`src/rtl/game_pkg.sv`:
```
// -----------------------------------------------------------------------------
// game_pkg
// Shared encodings for the game FSMD and its downstream consumers.
//
// Contents:
//   RES_*        2-bit result code. Used for the round result `m`, the game
//                result {pa1,pa0} and the tournament `champion`.
//   sb_state_t   match_scoreboard state codes (visible on `fsm_state`).
//   leader()     champion code for a finished tournament decided on count.
// -----------------------------------------------------------------------------
package game_pkg;

  localparam logic [1:0] RES_NONE = 2'b00;
  localparam logic [1:0] RES_P1   = 2'b01;
  localparam logic [1:0] RES_P2   = 2'b10;
  localparam logic [1:0] RES_DRAW = 2'b11;

  typedef enum logic [1:0] {
    ST_IDLE       = 2'b00,
    ST_PLAY       = 2'b01,
    ST_GAME_OVER  = 2'b10,
    ST_TOURN_OVER = 2'b11
  } sb_state_t;

  // Result of a tournament that ran out of games: the player with more won
  // games, or a tie when the counts are equal.
  function automatic logic [1:0] leader(input logic [2:0] wins_p1,
                                        input logic [2:0] wins_p2);
    if (wins_p1 > wins_p2)      return RES_P1;
    else if (wins_p2 > wins_p1) return RES_P2;
    else                        return RES_DRAW;
  endfunction

endpackage

```
`src/rtl/sat_counter.sv`:
```
// -----------------------------------------------------------------------------
// sat_counter
// Up-counter that sticks at its all-ones value instead of wrapping.
//
// Parameters:
//   W      counter width in bits
// Ports:
//   clk    system clock, rising edge
//   rst_n  synchronous active-low reset, clears the count
//   clr    synchronous clear, wins over inc
//   inc    count up by one unless already saturated
//   cnt    current count (registered)
// -----------------------------------------------------------------------------
module sat_counter #(
  parameter int W = 4
) (
  input  logic         clk,
  input  logic         rst_n,
  input  logic         clr,
  input  logic         inc,
  output logic [W-1:0] cnt
);

  localparam logic [W-1:0] CNT_MAX = '1;

  // NOTE: state registers are written only with non-blocking assignments so
  // every flop samples the pre-edge value of every other flop.
  always_ff @(posedge clk) begin
    if (!rst_n) begin
      cnt <= '0;
    end else if (clr) begin
      cnt <= '0;
    end else if (inc && (cnt != CNT_MAX)) begin
      cnt <= cnt + 1'b1;
    end
  end

endmodule

```
`src/rtl/match_scoreboard.sv`:
```
// -----------------------------------------------------------------------------
// match_scoreboard
// Consumes the game FSMD's per-round result and end-of-game flags, tallies the
// rounds of the current game, counts games over a tournament, and names the
// tournament champion.
//
// Parameters:
//   GAMES_TO_WIN  won games that end the tournament (1..7)
//   MAX_GAMES     games played, draws included, that force the end (1..7)
//
// Ports:
//   clk           system clock, rising edge
//   rst_n         synchronous active-low reset
//   i             new-game start (also initialises the FSMD)
//   new_tourn     clear the tournament and return to IDLE
//   m             round result: 00 none, 01 P1, 10 P2, 11 draw
//   pa1, pa0      game result {pa1,pa0}: 00 running, 01 P1, 10 P2, 11 draw
//   cnt_p1        rounds won by P1 in the current game (saturating)
//   cnt_p2        rounds won by P2 in the current game (saturating)
//   cnt_draw      drawn rounds in the current game (saturating)
//   games_p1      games won by P1 in the tournament
//   games_p2      games won by P2 in the tournament
//   games_played  games finished, draws included
//   game_done     one-cycle pulse the cycle after a game ends
//   last_game     result of the last finished game
//   tourn_over    high while the tournament is over
//   champion      01 P1, 10 P2, 11 tie, 00 undecided
//   fsm_state     current state code
//
// All outputs come straight from flops.
// -----------------------------------------------------------------------------
module match_scoreboard
  import game_pkg::*;
#(
  parameter int GAMES_TO_WIN = 3,
  parameter int MAX_GAMES    = 5
) (
  input  logic       clk,
  input  logic       rst_n,
  input  logic       i,
  input  logic       new_tourn,
  input  logic [1:0] m,
  input  logic       pa1,
  input  logic       pa0,
  output logic [3:0] cnt_p1,
  output logic [3:0] cnt_p2,
  output logic [3:0] cnt_draw,
  output logic [2:0] games_p1,
  output logic [2:0] games_p2,
  output logic [2:0] games_played,
  output logic       game_done,
  output logic [1:0] last_game,
  output logic       tourn_over,
  output logic [1:0] champion,
  output logic [1:0] fsm_state
);

  localparam logic [2:0] WIN_LIMIT  = 3'(GAMES_TO_WIN);
  localparam logic [2:0] GAME_LIMIT = 3'(MAX_GAMES);

  // ---------------------------------------------------------------------------
  // Registers
  // ---------------------------------------------------------------------------
  sb_state_t  state_q;
  logic [1:0] pa_prev_q;
  logic [2:0] games_p1_q;
  logic [2:0] games_p2_q;
  logic [2:0] games_played_q;
  logic [1:0] last_game_q;
  logic [1:0] champion_q;
  logic       game_done_q;

  logic [1:0] pa;
  assign pa = {pa1, pa0};

  // ---------------------------------------------------------------------------
  // Round tallies
  // ---------------------------------------------------------------------------
  // Rounds are only scored in PLAY and only when nothing of higher priority
  // (tournament clear, game restart) claims the cycle.
  logic round_en;
  logic clr_rounds;

  assign round_en   = (state_q == ST_PLAY) && !new_tourn && !i;
  // `i` clears the round tallies from every state except TOURN_OVER, where
  // the final game stays on display until a new tournament.
  assign clr_rounds = new_tourn || (i && (state_q != ST_TOURN_OVER));

  sat_counter #(.W(4)) u_cnt_p1 (
    .clk   (clk),
    .rst_n (rst_n),
    .clr   (clr_rounds),
    .inc   (round_en && (m == RES_P1)),
    .cnt   (cnt_p1)
  );

  sat_counter #(.W(4)) u_cnt_p2 (
    .clk   (clk),
    .rst_n (rst_n),
    .clr   (clr_rounds),
    .inc   (round_en && (m == RES_P2)),
    .cnt   (cnt_p2)
  );

  sat_counter #(.W(4)) u_cnt_draw (
    .clk   (clk),
    .rst_n (rst_n),
    .clr   (clr_rounds),
    .inc   (round_en && (m == RES_DRAW)),
    .cnt   (cnt_draw)
  );

  // ---------------------------------------------------------------------------
  // Game end detection and tournament decision
  // ---------------------------------------------------------------------------
  // A game ends on the rising edge of a non-zero {pa1,pa0}. Comparing with the
  // previous cycle keeps a held result from being counted again.
  logic game_end;
  assign game_end = round_en && (pa != RES_NONE) && (pa_prev_q == RES_NONE);

  logic [2:0] games_p1_d;
  logic [2:0] games_p2_d;
  logic [2:0] games_played_d;
  sb_state_t  end_state_d;
  logic [1:0] champion_d;

  // NOTE: every signal assigned in this block gets a value on every path
  // (defaults first), so it synthesises to gates and never to a latch.
  always_comb begin
    games_p1_d     = games_p1_q + 3'(pa == RES_P1);
    games_p2_d     = games_p2_q + 3'(pa == RES_P2);
    games_played_d = games_played_q + 3'd1;
    end_state_d    = ST_GAME_OVER;
    champion_d     = champion_q;

    // Decided on the counts as they will stand after this game.
    if (games_p1_d == WIN_LIMIT) begin
      end_state_d = ST_TOURN_OVER;
      champion_d  = RES_P1;
    end else if (games_p2_d == WIN_LIMIT) begin
      end_state_d = ST_TOURN_OVER;
      champion_d  = RES_P2;
    end else if (games_played_d == GAME_LIMIT) begin
      end_state_d = ST_TOURN_OVER;
      champion_d  = leader(games_p1_d, games_p2_d);
    end
  end

  // ---------------------------------------------------------------------------
  // Control FSM with registered outputs
  // ---------------------------------------------------------------------------
  always_ff @(posedge clk) begin
    if (!rst_n) begin
      state_q        <= ST_IDLE;
      pa_prev_q      <= RES_NONE;
      games_p1_q     <= '0;
      games_p2_q     <= '0;
      games_played_q <= '0;
      last_game_q    <= RES_NONE;
      champion_q     <= RES_NONE;
      game_done_q    <= 1'b0;
    end else begin
      // Edge detector history runs in every state so a result already
      // present when PLAY is entered is seen as held, not as a new edge.
      pa_prev_q   <= pa;
      game_done_q <= 1'b0;

      if (new_tourn) begin
        state_q        <= ST_IDLE;
        games_p1_q     <= '0;
        games_p2_q     <= '0;
        games_played_q <= '0;
        last_game_q    <= RES_NONE;
        champion_q     <= RES_NONE;
      end else begin
        unique case (state_q)
          ST_IDLE: begin
            if (i) state_q <= ST_PLAY;
          end

          ST_PLAY: begin
            // `i` here restarts the game in place; game_end is already
            // masked by it, so only the tally clear happens.
            if (game_end) begin
              game_done_q    <= 1'b1;
              last_game_q    <= pa;
              games_p1_q     <= games_p1_d;
              games_p2_q     <= games_p2_d;
              games_played_q <= games_played_d;
              champion_q     <= champion_d;
              state_q        <= end_state_d;
            end
          end

          ST_GAME_OVER: begin
            if (i) state_q <= ST_PLAY;
          end

          ST_TOURN_OVER: begin
            // Terminal until new_tourn or reset.
          end

          default: state_q <= ST_IDLE;
        endcase
      end
    end
  end

  // ---------------------------------------------------------------------------
  // Outputs
  // ---------------------------------------------------------------------------
  assign games_p1     = games_p1_q;
  assign games_p2     = games_p2_q;
  assign games_played = games_played_q;
  assign game_done    = game_done_q;
  assign last_game    = last_game_q;
  assign champion     = champion_q;
  assign fsm_state    = state_q;
  assign tourn_over   = (state_q == ST_TOURN_OVER);

endmodule

```
`config.mk`:
```
export PLATFORM = asap7
export DESIGN_NAME = match_scoreboard
export DESIGN_NICKNAME = d
export VERILOG_FILES = /design/src/rtl/game_pkg.sv /design/src/rtl/sat_counter.sv /design/src/rtl/match_scoreboard.sv
export SDC_FILE = /design/constraint.sdc
export NUM_CORES = 1
export LEC_CHECK = 0
export BUFFER_PORTS_ARGS = -buffer_cell BUFx4_ASAP7_75t_R
export CAP_MARGIN = 5
export CORE_ASPECT_RATIO = 0.9
export CORE_MARGIN = 2
export CORE_UTILIZATION = 50
export CORNER = WC
export CTS_CLUSTER_DIAMETER = 10
export DETAILED_ROUTE_END_ITERATION = 7
export PLACE_DENSITY_LB_ADDON = 0.3
export SYNTH_ARGS = -nofsm -noshare
export SYNTH_HDL_FRONTEND = slang
export SYNTH_SLANG_ARGS = --single-unit
```
`constraint.sdc`:
```
# times in ps, capacitances in fF
create_clock -name clk -period 550 [get_ports clk]
set_input_delay 110 -clock clk [delete_from_list [all_inputs] [get_ports clk]]
set_output_delay 110 -clock clk [all_outputs]
set_load 10 [all_outputs]
```
==> flow_results.org, run 1 <==
** Cells and area
- Counting the fill cells in the layout gives 255.
- The repair_antennas step left the layout with diodes totalling 0.
- Non-filler cells in the finished layout :: 286
- In the final design database the tool counted 247 nets.
- The finished cells cover 29.5 um^2.
- Growth of design area from synthesis to finish :: 16.5%
- Finished Core Util :: 61.5%
- Proportion of layout cells with a drive suffix above 1 :: 38.7%

** Power
- In this run the static leakage power is 446 nW.
- Max VDD drop :: 1010 uV
- Power density of the placed cells :: 2880 nW/um^2
- The design draws 0.0850 mW.

** Floorplan
- Die Span X :: 11.5 um
- The die covers 124 um^2.
- In this run the standard cell core region covers 47.9 um^2.
- Standard-cell row count :: 24
- Effective utilization at floorplan :: 52.8%
- Pin placement for this block handled 37 I/O pins.
- Vertical die dimension :: 10.8 um

** Placement
- Summing all placed instances gives a cell area of 29.0 um^2.
- OpenSTA, run right after detailed placement, puts the worst setup slack at 72.8 ps.
- The congestion estimate from routability-driven global placement came to 0.534.
- Placed instance count :: 280
- HPWL after detailed placement :: 380 um
- The count of buffers added on input and output ports is 36.

** Timing
- Once routing completed, OpenROAD measured the worst setup slack at 107 ps.
- Transition time at the pin with the least slew margin :: 111 ps
- The worst path needs 443 ps of the cycle, external delays included.
- Setup repair after global routing left no endpoint under its margin.
- The number of slew-limit violations in the final report is 0.
- Setup TNS Final :: 0 ps
- In the finished design, the share of the clock period the worst path needs comes to 80.6%.
- Remaining max-slew budget at the tightest pin :: 65.4%
- Setup violations remaining at the end of the flow were counted as 0.
- Count of endpoints failing hold in the final timing report :: 0
- Final hold slack :: 80.2 ps
- Derived from the worst setup path, the maximum achievable clock frequency is 2260 MHz.
- The clock arrives with 6.55 ps of skew.

** Clock network
- The H-tree generated during clock tree synthesis spans 2 levels.
- TritonCTS built the clock tree.
- No sink is reached through more buffers than the 2 on the longest clock path.
- The clock drives 30 sinks.
- Post-CTS Hold Buffers :: 0
- The number of setup buffers added after CTS is 0.
- CTS clk-pin slew, worst paths :: 43 ps
- At the later pin of the worst-skew pair, clock insertion delay measures 72 ps.
- Buffer type at the clock tree root :: BUFx2
- After clock tree synthesis, the repair step resized 0 gates.
- Counting the buffers created by CTS gives 5.

** Logic synthesis
- Share of the synthesized area in compound gates (AO/OA/AOI/OAI) :: 20.8%
- The synthesized netlist contains 27 unique library cells.
- After synthesis, the largest family of logic cells by area is simple AND/OR/NAND/NOR gates.
- Share of synthesized registers carrying an async set or reset :: 0%
- Cell type contributing the most total cell area after synthesis :: DFFHQNx1
- Sorting the synthesized cells by how often they occur yields INVx1 (37), DFFHQNx1 (30), NAND2x1 (17).
- Of the total synthesized cell area, the portion taken by XOR and XNOR cells is 5.70%.
- Leading cell types by total area after synthesis :: DFFHQNx1 (35%), INVx1 (6.4%), NAND2x1 (5.9%)
- Post-synthesis sequential area ratio :: 34.5%
- Dividing the synthesized area by the synthesized cell count gives 0.119 um^2.
- Post-Syn Nets :: 221
- Post-synthesis simple-gate area fraction :: 26.8%
- The most common cell in the synthesized netlist is INVx1.
- Synthesis produced 213 cells.
- After synthesis, the largest area contributor takes up 34.5% of total cell area.
- After synthesis the cells add up to 25.3 um^2.
- The most used flip-flop cell after synthesis is DFFHQNx1.
- Synthesis-stage register bit count :: 30
- After Yosys synthesis, full adders, half adders and majority gates account for 0% of the synthesized area.
- Number of warning messages in the yosys log :: 1

** Route
- Routed M2 length :: 198 um
- M3 WL post-DR :: 199 um
- The first routing iteration left 33 violations.
- Total number of vias :: 1,815
- Number of optimization iterations in the first detailed-route pass :: 4
- Detail-routed via count per cell :: 6.35
- In the detailed route, the total length drawn on M4 is 49 um.
- For this run, design rule violations remaining after detail routing come to 0.
- Post-route ant nets :: 0
- Wire length per cell :: 1.67 um
- Final wirelength :: 478 um

** Worst setup path
- The worst setup path is of the reg -> out kind.
- Largest driver fanout on the critical path :: 8
- Crit path cell chain :: INVx1, BUFx4
- Among all stages on the critical path, the largest delay is contributed by DFFHQNx1.
- Crit-path leading delay family :: buffers and inverters
- The number of buffers and inverters on the critical path is 2.
- Data arrives at the worst endpoint at 333 ps.
- The worst setup path is captured at an output port.
- For this run, the slowest stage of the critical path takes 127 ps.
- The worst setup path is launched from a flop.
- Data on the critical path is required at its endpoint by 440 ps.

** GRT
- In this run the most used layer during global routing was M2.
- Total global-route track usage :: 4.75%
- Remaining global-route overflow :: 0
- Global routing consumed, on the M3 layer, 7.87% of the routing resources.
- M4 global-route usage :: 2.51%
- Entering global routing, the biggest net connects 15 pins.
- M2 usage in global routing :: 11.0%
- The via count of the first global-routing pass is 1,591.
- Global-route wire length before repair :: 760 um

** Worst hold path
- The worst hold path belongs to the class in -> reg.

** Outcome
- The flow ran to the end, and the final reports show no timing, DRC or antenna violations.

** Job
- Max-capacitance violation count :: 0
[kinds of logic after synthesis]
family,Yosys count
AOI/OAI and AO/OA,43
xor gates and xnor gates,9
and+or+nand+nor,76
buffers and inverters,55
DFF,30
[per-layer routing]
layer | part of all wire, % | up-vias
M1 | - | 749
M2 | 41 | 947
M3 | 42 | 93
M4 | 10 | 26
M5 | 6.3 | 0
M6 | 0 | 0
M7 | 0 | -
[sequential cells by signal, indices dropped and copies added, names as in the netlist]
signal / flops
champion: 2
fsm_state: 2
game_done: 1
games_p1: 3
games_p2: 3
games_played: 3
last_game: 2
pa_prev_q: 2
u_cnt_draw.cnt: 4
u_cnt_p1.cnt: 4
u_cnt_p2.cnt: 4
[path summary, 6_finish.rpt]
kind / from / cells past startpoint / slack [ps] / endpoint
setup reg to reg: games_p1[0] / 6 / 110 / champion[0]
hold reg to reg: u_cnt_p2.cnt[3] / 1 / 85 / u_cnt_p2.cnt[3]
setup / recovery: games_p2[0] / 2 / 107 / games_p2[0]
hold / removal: rst_n / 2 / 80 / pa_prev_q[0]
[cell usage in the layout, fill, tap and decap left out, types with 5 or more instances in the layout]
cell | netlist | routed
OR2x2 | 8 | 8
XNOR2x2 | 7 | 7
OR3x1 | 15 | 15
BUFx2 | 15 | 5
NAND2x1 | 17 | 17
AND2x2 | 10 | 10
AND3x1 | 14 | 14
AO21x1 | 5 | 5
OA21x2 | 6 | 6
OAI21x1 | 5 | 5
AOI21x1 | 6 | 6
OR4x1 | 6 | 6
DFFHQNx1 | 30 | 30
BUFx4 | 0 | 36
INVx1 | 37 | 37
OA211x2 | 12 | 12
[power by group]
part / switching (mW) / internal, mW
registers: 0.000192 / 0.0508
logic: 0.00446 / 0.00363
clock network: 0.0157 / 0.00984
[worst register-to-register path, stage by stage, from the launching register on]
cell and delay, ps:
DFFHQNx1 116, INVx1 53, AND4x1 57, XNOR2x2 66
XOR2x2 54, AND3x1 39, OA31x2 39
[area by class of cell]
class	count	area [um^2]	share of cell area (%)
multi-input combinational	128	13.5	45.8
clock buffer	6	0.481	1.63
sequential	30	8.75	29.7
inverter	38	1.69	5.73
tap	48	1.40	4.75
timing repair buffer	36	3.67	12.5
(Power assumes the default switching activity.)
==> run 2, diff against run 1 <==
- clock period: 550 -> 385 ps (I/O delays scaled with it)
==> flow_results.org, run 2 (same netlist as run 1, synthesis figures left out) <==
** Outcome
- Result of the run :: complete, but fails checks
- Failing checks :: setup timing

** Cells and area
- The library cell used most frequently in the layout, excluding fill and tap cells, is BUFx4.
- Proportion of layout cells with a drive suffix above 1 :: 49.6% (+11 points)
- Commonest cells after routing, fill and taps aside :: BUFx4 (34), INVx1 (33), BUFx2 (31), DFFHQNx1 (30), NAND2x1 (17)
- Sequential Area :: 8.75 um^2 (unchanged)
- The number of antenna repair diodes is 0 (unchanged).
- Area of all placed cells without fillers :: 33.7 um^2 (+14%)
- Largest registers :: u_cnt_draw.cnt: 4 flops, u_cnt_p1.cnt: 4 flops, u_cnt_p2.cnt: 4 flops
- Non-filler cells in the finished layout :: 328 (+15%)
- Growth of design area from synthesis to finish :: 33.0%
- Number of nets in the layout :: 287 (+16%)
- The number of fill cells in the layout was 243 (-4.7%).
- The final cell utilization of the core was 70.3% (+8.7 points).
- The total area of multi-input combinational cells was 13.5 um^2 (+0.11%).

** Power
- Max VDD drop :: 1390 uV (+38%)
- Pwr Total :: 0.157 mW (+85%)
- The total power density per cell area was 4670 nW/um^2 (+62%).
- The leakage dissipation is 552 nW (+24%).

** Clock network
- TritonCTS built the clock tree.
- Clock H-tree levels :: 2 (unchanged)
- The clock latency at the later pin of the worst-skew pair came to 77 ps (+5 ps).
- The buffer depth of the longest clock path is 2 (unchanged).
- The total clock buffers created by CTS is 5 (unchanged).
- CTS placed an instance of BUFx2 at the clock tree root.
- The number of sinks on the clock net came to 30 (unchanged).
- The clock edge transition at the registers on the reported setup and hold paths was 52 ps (+9 ps).

** Timing
- The worst slack on hold paths is 39.5 ps (-40.6 ps).
- Final critical-path setup slack :: -15.9 ps (-123 ps)
- The relative slew slack came to 69.0% (+3.6 points).
- Max Freq :: 2490 MHz
- The setup skew after layout is 8.57 ps (+2.02 ps).
- Unrepaired setup endpoints after global routing :: yes
- Subtracting the final worst setup slack from the clock period gives 401 ps.
- After layout, the worst path uses 104% of the clock period.
- Count of endpoints failing hold in the final timing report :: 0 (unchanged)
- Final setup vio count :: 5 (+5)
- The number of slew-limit violations in the final report is 0 (unchanged).
- The actual transition at the worst max-transition pin is 99.1 ps (-11.6 ps).

** Floorplan
- The overall die area came to 124 um^2 (unchanged).
- The number of rows created at floorplan is 24 (unchanged).
- Effective utilization at floorplan :: 52.8% (unchanged)
- Vertical die dimension :: 10.8 um (unchanged)
- Die Span X :: 11.5 um (unchanged)
- The number of placed I/O pins is 37 (unchanged).
- The area of the core is 47.9 um^2 (unchanged).

** Worst setup path
- Bufs and invs on worst path :: 2 (unchanged)
- Crit path launch type :: flop
- The slowest stage of the critical path belongs to the cell DFFHQNx1.
- The delay of the slowest cell on the worst path came to 97 ps (-30 ps).
- The cell family contributing the most delay on the critical path is simple AND/OR/NAND/NOR gates.
- The worst setup path is captured at a flop.
- Walking the worst path, the cells encountered are INVx3, OR4x1, BUFx6f, OR3x1, OR2x2, XNOR2x2, AND2x2.
- The critical path is of the reg -> reg type.
- The data arrival time at the worst-slack endpoint is 457 ps (+124 ps).
- Required arrival time at the worst endpoint :: 441 ps (about the same)
- The highest fanout seen on the critical path was 5 (-3).

** Placement
- HPWL after detailed placement :: 422 um (+11%)
- Placed instance count :: 317 (+13%)
- Total cell area at the placement stage :: 32.2 um^2 (+11%)
- Routability congestion estimate :: 0.572 (+7.3%)
- Port Buffer Count :: 36 (unchanged)

** Route
- Wire length on M4 :: 45 um (-8.2%)
- The M3 wire length was 243 um (+22%).
- The wire length reported by the detailed router came to 524 um (+9.6%).
- Post-route ant nets :: 0 (unchanged)
- Number of DRC violations after detailed routing :: 0 (unchanged)
- Number of optimization iterations in the first detailed-route pass :: 3 (-1)
- Total number of vias :: 2,029 (+12%)
- Detail-routed via count per cell :: 6.19 (-2.5%)
- The iteration-0 DRC count of the detailed router was 39 (+18%).
- Routed M2 length :: 209 um (+5.6%)
- The average wire per cell in the routed design is 1.60 um (-4.4%).

** GRT
- Remaining global-route overflow :: 0 (unchanged)
- The via count of the first global-routing pass is 1,787 (+12%).
- The pin count of the biggest net entering global routing came to 14 (-1).
- The wire length of the first global-routing pass is 840 um (+11%).
- Total global-route track usage :: 5.21% (+0.46 points)

** Worst hold path
- Min-delay worst type :: in -> reg

** Job
- Max-capacitance violation count :: 0 (unchanged)
-- run 2: cell count changes in the layout (fill, tap and decap cells not counted) --
cell,change
BUFx2,+26
BUFx3,+10
BUFx6f,+5
INVx1,-4
BUFx4,-2
INVx3,+2
AND3x1,-1
AND3x2,+1
BUFx10,+1
BUFx24,+1
BUFx4f,+1
INVx2,+1
INVx4,+1
-- run 2: repair_timing --
action / CTS / global route
hold buffers: 0 / 0
pin swaps: 4 / 2
resized for setup: 3 / 5
setup endpoints to repair: 5 / 14
setup buffers: 1 / 2
-- run 2: layer usage --
layer	share of wire, %	track usage, %
M2	40	11.6
M3	46	9.78
M4	8.6	2.20
M5	5.0	1.74
M6	0	0
M7	0	0
-- run 2: metrics by stage --
stage          setup WS (ps)  TNS, ps
6_report               -15.9    -43.4
5_1_grt                -24.7     -127
4_1_cts                -15.5    -42.0
3_5_place_dp           -33.3     -269
3_3_place_gp           -32.3     -245
2_1_floorplan          -72.7     -480
-- run 2: final timing paths --
check / cells after the start / slack, ps / start / end
setup / recovery: 7 / -16 / fsm_state[1] / games_p2[1]
hold / removal: 2 / 40 / rst_n / game_done
setup reg to reg: 7 / -16 / fsm_state[1] / games_p2[1]
hold reg to reg: 1 / 85 / u_cnt_p2.cnt[3] / u_cnt_p2.cnt[3]
-- run 2: final cells by class --
cell class                      count  share of cell area, %
Inverter                           38                   5.37
Timing Repair Buffer               76                   21.0
Multi-Input combinational cell    128                   40.1
Clock buffer                        8                   3.33
Sequential cell                    30                   26.0
Tap cell                           48                   4.16
-- run 2: where the power goes --
group / switching, mW / total, mW / internal (mW)
registers: 0.000200 / 0.0728 / 0.0725
clock network: 0.0265 / 0.0693 / 0.0428
logic: 0.00732 / 0.0152 / 0.00739
